$ cat config.mk
export PLATFORM = asap7
export DESIGN_NAME = stream_demux
export DESIGN_NICKNAME = d
export VERILOG_FILES = /design/src/rtl/stream_demux_pkg.sv /design/src/rtl/stream_demux_entry.sv /design/src/rtl/stream_demux.sv
export SDC_FILE = /design/constraint.sdc
export NUM_CORES = 1
export LEC_CHECK = 0
export BUFFER_PORTS_ARGS = -buffer_cell BUFx2_ASAP7_75t_R
export CAP_MARGIN = 20
export CORE_MARGIN = 2.5
export CORE_UTILIZATION = 42
export CORNER = TC
export CTS_CLUSTER_SIZE = 40
export DETAILED_ROUTE_END_ITERATION = 6
export PLACE_DENSITY = 0.69
export SKIP_CTS_REPAIR_TIMING = 1
export SYNTH_ARGS = -nofsm -noshare
export SYNTH_HDL_FRONTEND = slang
export SYNTH_SLANG_ARGS = --single-unit
$ cat constraint.sdc
# times in ps, capacitances in fF
create_clock -name clk -period 210 [get_ports clk]
set_clock_uncertainty 10 [all_clocks]
set_input_delay 31.5 -clock clk [delete_from_list [all_inputs] [get_ports clk]]
set_output_delay 31.5 -clock clk [all_outputs]
set_load 0.5 [all_outputs]
$ cat src/rtl/stream_demux_pkg.sv
// ----------------------------------------------------------------------------
// stream_demux_pkg
//   Shared helpers for the stream_demux block.
//   Contents:
//     sd_sel_nbits(n) - width of a select field able to index n outputs
//                       (never narrower than one bit).
// ----------------------------------------------------------------------------
package stream_demux_pkg;

    function automatic int sd_sel_nbits(input int n);
        return (n > 1) ? $clog2(n) : 1;
    endfunction

endpackage

$ cat src/rtl/stream_demux_entry.sv
// ----------------------------------------------------------------------------
// stream_demux_entry
//   One-entry pipeline register for a single demux output.
//   Ports:
//     clk        - clock, rising edge
//     reset_n    - asynchronous active-low reset (empties entry, clears data)
//     i_enq_en   - write i_enq_msg into the entry this edge
//     i_enq_msg  - payload to store
//     i_deq_en   - consumer takes the stored payload this edge
//     o_full     - entry holds a valid payload (drives out_val)
//     o_data     - stored payload; holds its last value when empty
// ----------------------------------------------------------------------------
module stream_demux_entry #(
    parameter int p_nbits = 8
) (
    input  logic               clk,
    input  logic               reset_n,
    input  logic               i_enq_en,
    input  logic [p_nbits-1:0] i_enq_msg,
    input  logic               i_deq_en,
    output logic               o_full,
    output logic [p_nbits-1:0] o_data
);

    logic               r_full;
    logic [p_nbits-1:0] r_data;

    // Enqueue wins over dequeue: a same-cycle drain and refill keeps the
    // entry full with the new payload, so there is no bubble.
    always_ff @(posedge clk or negedge reset_n) begin
        if (!reset_n) begin
            r_full <= 1'b0;
            r_data <= '0;
        end else if (i_enq_en) begin
            r_full <= 1'b1;
            r_data <= i_enq_msg;
        end else if (i_deq_en) begin
            r_full <= 1'b0;
        end
    end

    assign o_full = r_full;
    assign o_data = r_data;

endmodule

$ cat src/rtl/stream_demux.sv
// ----------------------------------------------------------------------------
// stream_demux
//   Registered one-to-N stream demultiplexer. One input stream is steered to
//   output in_sel; each output has its own one-entry register so a stall on
//   one output never blocks traffic to the others.
//
//   Handshake: a transfer happens on a rising edge where val && rdy are both
//   high; val must not depend on rdy, while in_rdy here depends
//   combinationally on out_rdy[in_sel] so a full entry can drain and refill
//   in the same cycle.
//
//   Ports:
//     clk, reset_n  - clock; asynchronous active-low reset
//     in_val/in_rdy - input handshake; in_rdy is 0 while in reset
//     in_msg        - input payload
//     in_sel        - destination index; values >= p_nout are dropped
//     out_val       - per-output valid (bit i = output i)
//     out_rdy       - per-output ready (bit i = output i)
//     out_msg       - flattened payloads, output i at [i*p_nbits +: p_nbits]
//     err           - sticky: an illegal in_sel was accepted since reset
// ----------------------------------------------------------------------------
module stream_demux
    import stream_demux_pkg::*;
#(
    parameter int p_nbits     = 8,
    parameter int p_nout      = 2,
    parameter int p_sel_nbits = sd_sel_nbits(p_nout)
) (
    input  logic                       clk,
    input  logic                       reset_n,
    input  logic                       in_val,
    output logic                       in_rdy,
    input  logic [p_nbits-1:0]         in_msg,
    input  logic [p_sel_nbits-1:0]     in_sel,
    output logic [p_nout-1:0]          out_val,
    input  logic [p_nout-1:0]          out_rdy,
    output logic [p_nout*p_nbits-1:0]  out_msg,
    output logic                       err
);

    logic [p_nout-1:0] w_full;
    logic [p_nout-1:0] w_dest;
    logic [p_nout-1:0] w_enq;
    logic [p_nout-1:0] w_deq;
    logic              w_sel_legal;
    logic              w_sel_full;
    logic              w_sel_rdy;
    logic              w_in_fire;
    logic              r_err;

    // Select decode by explicit match so an out-of-range in_sel simply
    // matches nothing instead of indexing past the vectors.
    always_comb begin
        w_dest      = '0;
        w_sel_legal = 1'b0;
        w_sel_full  = 1'b0;
        w_sel_rdy   = 1'b0;
        for (int i = 0; i < p_nout; i++) begin
            if (in_sel == p_sel_nbits'(i)) begin
                w_dest[i]   = 1'b1;
                w_sel_legal = 1'b1;
                w_sel_full  = w_full[i];
                w_sel_rdy   = out_rdy[i];
            end
        end
    end

    // Illegal selects are always accepted (and dropped) so the producer
    // cannot deadlock on a bad index.
    assign in_rdy    = reset_n && (!w_sel_legal || !w_sel_full || w_sel_rdy);
    assign w_in_fire = in_val && in_rdy;
    assign w_enq     = w_dest & {p_nout{w_in_fire}};
    assign w_deq     = w_full & out_rdy;

    for (genvar g = 0; g < p_nout; g++) begin : g_entry
        stream_demux_entry #(
            .p_nbits (p_nbits)
        ) u_entry (
            .clk       (clk),
            .reset_n   (reset_n),
            .i_enq_en  (w_enq[g]),
            .i_enq_msg (in_msg),
            .i_deq_en  (w_deq[g]),
            .o_full    (w_full[g]),
            .o_data    (out_msg[g*p_nbits +: p_nbits])
        );
    end

    always_ff @(posedge clk or negedge reset_n) begin
        if (!reset_n) begin
            r_err <= 1'b0;
        end else if (w_in_fire && !w_sel_legal) begin
            r_err <= 1'b1;
        end
    end

    assign out_val = w_full;
    assign err     = r_err;

endmodule
### After elaboration in Yosys (flattened, before gate mapping)

Index checks and enable logic that the tools add are counted.

| storage, ports and cells | value |
|---|---|
| logic and storage cells | 20 |
| register bits after elaboration | 18 |
| output and inout port bits | 20 |

| cells by class | value |
|---|---|
| reductions and logical operators | 6 |
| multiplexer cells | 8 |
| bitwise gates (word level) | 2 |

Operators with widths:

| operator | number |
|---|---|
| $mux W1 | 8 |
| $and A2 B2 Y2 | 2 |
| $reduce_bool A2 Y1 | 2 |
| $logic_and A1 B1 Y1 | 2 |
| $logic_not A1 Y1 | 1 |
| $logic_or A1 B1 Y1 | 1 |

### Depth between registers and ports, before layout

Gate-level depths: netlist of the first run.

| logic depth | value |
|---|---|
| depth after elaboration | 7 |
| gate-level depth with buffers | 4 |
| gate-level depth less buffers | 3 |

### Cells and area by module

Synthesis of the first run repeated with hierarchy kept, for this count alone.

| second synthesis, totals | value |
|---|---|
| cells, all modules | 89 |
| area total of the unflattened synthesis | 12.451 µm² |

Modules (own cells, without submodules):

| module | instances | seq. area each (µm²) | cells an instance | area each (µm²) |
|---|---|---|---|---|
| stream_demux_entry | 2 | 3.412 | 38 | 5.701 |
| stream_demux | 1 | 0.000 | 13 | 1.050 |

### Least setup slack after synthesis of the first run

No wires, ideal clock.

| timing | value |
|---|---|
| path type | register -> register |
| start point | register g_entry[0].u_entry.r_full |
| end point | register g_entry[0].u_entry.r_full |
| path slack | 23.5 ps |
| data arrival time | 168.1 ps |
| stages on the path, launching flop included | 5 |
| buffers on the path | 1 |
| data required time | 191.6 ps |
| period minus slack after synthesis | 186.5 ps |
| cells stage by stage | DFFASRHQNx1 OA211x2 BUFx6f AND2x4 AO21x2 |

| between the ends | value |
|---|---|
| cells in the longest elaborated chain, start to end | 7 |

Ends and longest elaborated chain:

| what | line | RTL |
|---|---|---|
| start, declared | stream_demux_entry.sv:25 | `logic r_full;` |
| start signal, assigned | stream_demux_entry.sv:32 | `r_full <= 1'b0;` |
| start signal, assigned | stream_demux_entry.sv:35 | `r_full <= 1'b1;` |
| start signal, assigned | stream_demux_entry.sv:38 | `r_full <= 1'b0;` |
| $mux W1 | stream_demux.sv:59 | `if (in_sel == p_sel_nbits'(i)) begin` |
| $logic_not A1 Y1 | stream_demux.sv:70 | `assign in_rdy = reset_n && (!w_sel_legal \|\| !w_sel_full \|\| w_sel_rdy);` |
| $logic_or A1 B1 Y1 | stream_demux.sv:70 |  |
| $logic_and A1 B1 Y1 | stream_demux.sv:70 |  |
| $logic_and A1 B1 Y1 | stream_demux.sv:71 | `assign w_in_fire = in_val && in_rdy;` |
| $and A2 B2 Y2 | stream_demux.sv:72 | `assign w_enq = w_dest & {p_nout{w_in_fire}};` |
| $mux W1 / $reduce_bool A2 Y1 (equally long branches) | - |  |

Parallel ways exist; a longest one is shown, timed or not.
A chain may end at the register's enable or synchronous reset.

### Worst setup path after layout of the first run

| timing | value |
|---|---|
| start point | register g_entry[0].u_entry.r_full |
| end point | output in_rdy |

| between the ends | value |
|---|---|
| cells in the longest elaborated chain, start to end | 4 |

Ends and longest elaborated chain:

| what | line | RTL |
|---|---|---|
| $mux W1 | stream_demux.sv:59 |  |
| $logic_not A1 Y1 | stream_demux.sv:70 |  |
| $logic_or A1 B1 Y1 | stream_demux.sv:70 |  |
| $logic_and A1 B1 Y1 | stream_demux.sv:70 |  |
| end, declared | stream_demux.sv:32 | `output logic in_rdy,` |

Every way passes these cells.

==> flow_metrics.env, run 1 <==
export IMPL_run_status="finished with violations"
export IMPL_violations="negative setup slack"
export IMPL_grt_first_pass_wirelength_um=497
export IMPL_hold_depth=3
export IMPL_power_leakage_nw=11.6
export IMPL_r2r_cells=3
export IMPL_clk_latency_ps=44
export IMPL_ys_warn_count=1
export IMPL_synth_avg_cell_area_um2=0.144
export IMPL_first_global_vias=919
export IMPL_dp_hpwl_um=262
export IMPL_via_per_inst=5.26
export IMPL_crit_arrival_ps=181
export IMPL_syn_to_final_growth_pct=44.9
export IMPL_fillers=159
export IMPL_post_place_ws_ps=8.13
export IMPL_ir_drop_mv=7.81
export IMPL_antenna_left=0
export IMPL_wl_m4_um=44
export IMPL_vias=1021
export IMPL_hold_viol=0
export IMPL_cts_root_buf="BUFx2"
export IMPL_path_max_fanout=3
export IMPL_drc=0
export IMPL_drive_gt1_share_pct=41.0
export IMPL_worstPathRequired_ps=169
export IMPL_finalCriticalPeriod_ps=222
export IMPL_grt_max_degree=13
export IMPL_hp_class="in2reg"
export IMPL_gp_congestion=0.472
export IMPL_cts_tree="built"
export IMPL_fin_nets=171
export IMPL_fp_dieW_um=10.5
export IMPL_start_util_pct=45.4
export IMPL_cts_path_max_buffers=2
export IMPL_final_cell_mix="BUFx2, INVx1, DFFASRHQNx1, TIEHIx1"
export IMPL_n_antenna_cell=0
export IMPL_drt_pass1_iter_count=4
export IMPL_num_rows=19
export IMPL_cts_htree_levels=1
export IMPL_wl_m2_um=102
export IMPL_netlist_instances=88
export IMPL_whs_ps=10.3
export IMPL_wl_m3_um=138
export IMPL_relSlewSlack_pct=84.0
export IMPL_ys_ff_latch=18
export IMPL_maxCapViolCount=0
export IMPL_wire_per_inst_um=1.65
export IMPL_die_area_um2=110
export IMPL_yosysSeqAreaShare_pct=53.7
export IMPL_ioPinCount=34
export IMPL_dieHeight_um=10.5
export IMPL_finalSetupViolCount=1
export IMPL_numCtsBuffers=3
export IMPL_drt_wl_total_um=320
export IMPL_yosysUniqueCellTypes=15
export IMPL_overflow=0
export IMPL_fin_ws_ps=-12.3
export IMPL_cts_sinks=18
export IMPL_critical_path_startpoint_type="flip-flop"
export IMPL_rsz0062_at_grt="true"
export IMPL_syn_area_um2=12.7
export IMPL_endpoint_kind="primary output"
export IMPL_final_common_cell="BUFx2"
export IMPL_cts_reportedPaths_clkPinSlew_ps=32
export IMPL_finalMaxSlewViolations=0
export IMPL_top_layer_used="M5"
export IMPL_coreArea_um2=28.0
export IMPL_critical_path_class="reg2out"
export IMPL_fmax_mhz=4500
export IMPL_worst_pin_slew_ps=51.3
export IMPL_drtIter0Drc=23
export IMPL_post_route_period_util_pct=106
export IMPL_power_per_cell_area_nw_per_um2=14500
export IMPL_port_buffers=32
export IMPL_grt_total_usage_pct=3.59
## cell families after synthesis
group	Yosys count	share of synthesized area (%)
buffers and inverters	27	12.1
AOI/OAI and AO/OA	36	29.2
and+or+nand+nor	5	4.36
other	2	0.689
DFF	18	53.7
## worst paths after layout
check / start / endpoint / slack (ps)
worst max-delay path: g_entry[0].u_entry.o_full / in_rdy / -12
worst min-delay path: in_msg[3] / g_entry[0].u_entry.o_data[3] / 10
worst max register to register: g_entry[0].u_entry.o_full / g_entry[0].u_entry.o_data[6] / 8
worst min register to register: g_entry[1].u_entry.o_data[5] / g_entry[1].u_entry.o_data[5] / 61
max in group asynchronous: reset_n / g_entry[1].u_entry.o_full / 135
min in group asynchronous: reset_n / g_entry[0].u_entry.o_data[1] / 15
## stage by stage
step | TNS, ps | instance area (µm²) | std cells | util, % | total power [mW]
4_1_cts | -14.2 | 17.1 | 178 | 61.2 | 0.263
2_1_floorplan | 0 | 13.4 | 105 | - | 0.168
6_report | -12.3 | 18.4 | 194 | 65.8 | 0.266
3_3_place_gp | 0 | 16.7 | 174 | 59.8 | 0.202
5_1_grt | -18.2 | 18.4 | 194 | 65.8 | 0.278
3_5_place_dp | 0 | 16.7 | 174 | 59.8 | 0.203
## metal layers
metal / track usage [%] / vias up
M6: 0 / 0
M2: 7.51 / 533
M5: 2.39 / 0
M7: 0 / -
M4: 2.36 / 22
M1: - / 392
M3: 5.69 / 74
## layout make-up
type	count	area [µm²]	area share, %
Sequential cell	18	6.82	37.1
Multi-Input combinational cell	41	4.26	23.1
Timing Repair Buffer	53	4.05	22.0
Tap cell	38	1.11	6.02
Inverter	21	0.933	5.07
Tie cell	19	0.831	4.52
Clock buffer	4	0.394	2.14
## power breakdown
| part | internal [mW] | switching [mW] | total, mW |
|---|---|---|---|
| Sequential | 0.106 | 0.0149 | 0.121 |
| Combinational | 0.0473 | 0.0358 | 0.0831 |
| Clock | 0.0307 | 0.0312 | 0.0619 |
## Yosys cell counts, drive strengths merged
cell | number | area, µm²
INV | 21 | 0.933
TIEHI | 1 | 0.0437
AOI21 | 16 | 1.87
AND3 | 1 | 0.0875
AND2 | 2 | 0.292
BUF | 6 | 0.598
DFFASRHQN | 18 | 6.82
OA211 | 2 | 0.233
OR3 | 2 | 0.175
TIELO | 1 | 0.0437
AO21 | 18 | 1.60
## worst max-delay path: stages, from the launching register on
cell and delay, ps:
DFFASRHQNx1 69, OR3x1 33, AND3x1 17, BUFx3 17
## registers in the layout, summed over array words and instances (netlist names)
signal,cells
g_entry.u_entry.o_full,2
g_entry.u_entry.o_data,16
No activity file was read; power rests on OpenSTA's default activity.
==> inputs of run 2 (changes only) <==
CTS_BUF_LIST = BUFx4_ASAP7_75t_R   (was default)
TNS_END_PERCENT = 1   (was default)
==> run 2 against run 1 <==
Compared with the run above:
- the run still ends with negative setup slack unresolved
- global-route usage increased by 0.10 points
- register-to-register slack got worse by 2 ps
- non-clock buffer count decreased by 4
- fmax decreased by 1.9%
- critical path depth unchanged
- sequential share of layout area increased by 0.87 points
- first-iteration DRC count decreased by 78%
- critical endpoint unchanged
==> flow_metrics.env, run 2 (synthesized netlist as in run 1, its figures left out) <==
export IMPL_die_area_um2=110
export IMPL_antenna_left=0
export IMPL_dp_hpwl_um=262
export IMPL_drt_pass1_iter_count=2
export IMPL_overflow=0
export IMPL_grt_max_degree=13
export IMPL_finalSetupViolCount=1
export IMPL_timing_rr_end="g_entry[1].u_entry.o_full"
export IMPL_first_global_vias=925
export IMPL_critical_path_class="reg2out"
export IMPL_fp_dieW_um=10.5
export IMPL_largest_reg_flops=16
export IMPL_r2r_start="g_entry[1].u_entry.o_full"
export IMPL_drc=0
export IMPL_grt_first_pass_wirelength_um=501
export IMPL_cts_root_buf="BUFx4"
export IMPL_multi_input_area_um2=4.26
export IMPL_run_status="finished with violations"
export IMPL_cts_reportedPaths_clkPinSlew_ps=21
export IMPL_critical_path_startpoint_type="flip-flop"
export IMPL_cts_htree_levels=1
export IMPL_syn_to_final_growth_pct=41.6
export IMPL_coreArea_um2=28.0
export IMPL_slowest_stage="DFFASRHQNx1"
export IMPL_worstPathRequired_ps=169
export IMPL_power_per_cell_area_nw_per_um2=14600
export IMPL_crit_arrival_ps=185
export IMPL_post_route_period_util_pct=108
export IMPL_drive_gt1_share_pct=39.5
export IMPL_fillers=160
export IMPL_cts_sinks=18
export IMPL_grt_total_usage_pct=3.69
export IMPL_hold_viol=0
export IMPL_finalCriticalPeriod_ps=227
export IMPL_drt_wl_total_um=320
export IMPL_violations="negative setup slack"
export IMPL_hp_class="in2async"
export IMPL_path_max_fanout=3
export IMPL_wire_per_inst_um=1.68
export IMPL_port_buffers=32
export IMPL_gp_congestion=0.472
export IMPL_post_route_util_pct=64.3
export IMPL_worst_pin_slew_ps=58.0
export IMPL_regArea_um2=6.82
export IMPL_power_total_mw=0.262
export IMPL_dieHeight_um=10.5
export IMPL_final_cell_mix="BUFx2, INVx1, DFFASRHQNx1, TIEHIx1"
export IMPL_fin_cells=190
export IMPL_num_rows=19
export IMPL_final_common_cell="BUFx2"
export IMPL_fmax_mhz=4410
export IMPL_maxCapViolCount=0
export IMPL_numCtsBuffers=3
export IMPL_r2r_cells=3
export IMPL_dp_cells=174
export IMPL_ioPinCount=34
export IMPL_fin_nets=167
export IMPL_start_util_pct=45.4
export IMPL_rsz0062_at_grt="true"
export IMPL_vias=999
export IMPL_cts_path_max_buffers=2
export IMPL_relSlewSlack_pct=81.9
export IMPL_critical_path_cell_chain="OR3x1 > AND3x1 > BUFx3"
export IMPL_n_antenna_cell=0
export IMPL_via_per_inst=5.26
export IMPL_drtIter0Drc=5
export IMPL_finalMaxSlewViolations=0
export IMPL_power_leakage_nw=11.0
export IMPL_reg2reg_slack_ps=6
export IMPL_clk_latency_ps=51
export IMPL_cts_tree="built"
export IMPL_fin_ws_ps=-16.6
export IMPL_max_stage_delay_ps=67
export IMPL_ir_drop_mv=7.67
export IMPL_endpoint_kind="primary output"
-- run 2: changes by cell type in the layout (fill, tap and decap cells not counted), sizes merged --
cell / delta
BUF: -5
INV: +1
-- run 2: final cells by class --
cell class	instances	area share [%]
tie cells	19	4.62
flip-flops and latches	18	38.0
well taps	38	6.16
repair buffers	49	20.4
clock buffers	3	1.70
inverters	21	5.19
multi-input cells	41	23.7
clock inverters	1	0.324
-- run 2: critical path: cells and delay by family, from the launching register on --
family | cells | cell delay (ps)
simple gates | 2 | 50
flops | 1 | 67
buf+inv | 1 | 17
-- run 2: routing by layer --
layer	routed length (µm)	vias to the layer above	track usage (%)
M1	-	384	-
M7	0	-	0
M4	41	23	2.54
M6	0	0	0
M5	35	0	2.83
M3	133	67	5.66
M2	109	525	7.51
-- run 2: worst max-delay path by stage --
stage,start,end,slack [ps],cells after the start
2_1_floorplan,g_entry[0].u_entry.o_full,g_entry[0].u_entry.o_full,24,4
3_3_place_gp,g_entry[1].u_entry.o_full,g_entry[1].u_entry.o_data[5],9,3
3_5_place_dp,g_entry[1].u_entry.o_full,g_entry[1].u_entry.o_data[4],8,3
4_1_cts,g_entry[0].u_entry.o_full,in_rdy,-18,3
5_1_grt,g_entry[1].u_entry.o_full,in_rdy,-20,3
6_report,g_entry[0].u_entry.o_full,in_rdy,-17,3
-- run 2: per-stage QoR --
stage | hold WS (ps) | setup slack [ps] | area (µm²) | TNS [ps]
after floorplan | 0.337 | 23.5 | 13.4 | 0
after global placement | 39.4 | 8.52 | 16.7 | 0
after detailed placement | 39.5 | 8.13 | 16.7 | 0
after CTS | -18.7 | -18.2 | 17.1 | -18.2
after global routing | 2.68 | -20.1 | 18.0 | -20.1
final | 1.44 | -16.6 | 18.0 | -16.6
-- run 2: where the power goes --
| group | leakage (nW) | internal, mW | switching [mW] | total (mW) |
|---|---|---|---|---|
| combinational | 7.49 | 0.0456 | 0.0352 | 0.0807 |
| sequential | 3.06 | 0.107 | 0.0150 | 0.121 |
| clock | 0.409 | 0.0271 | 0.0330 | 0.0601 |
| total | 11.0 | 0.179 | 0.0831 | 0.262 |
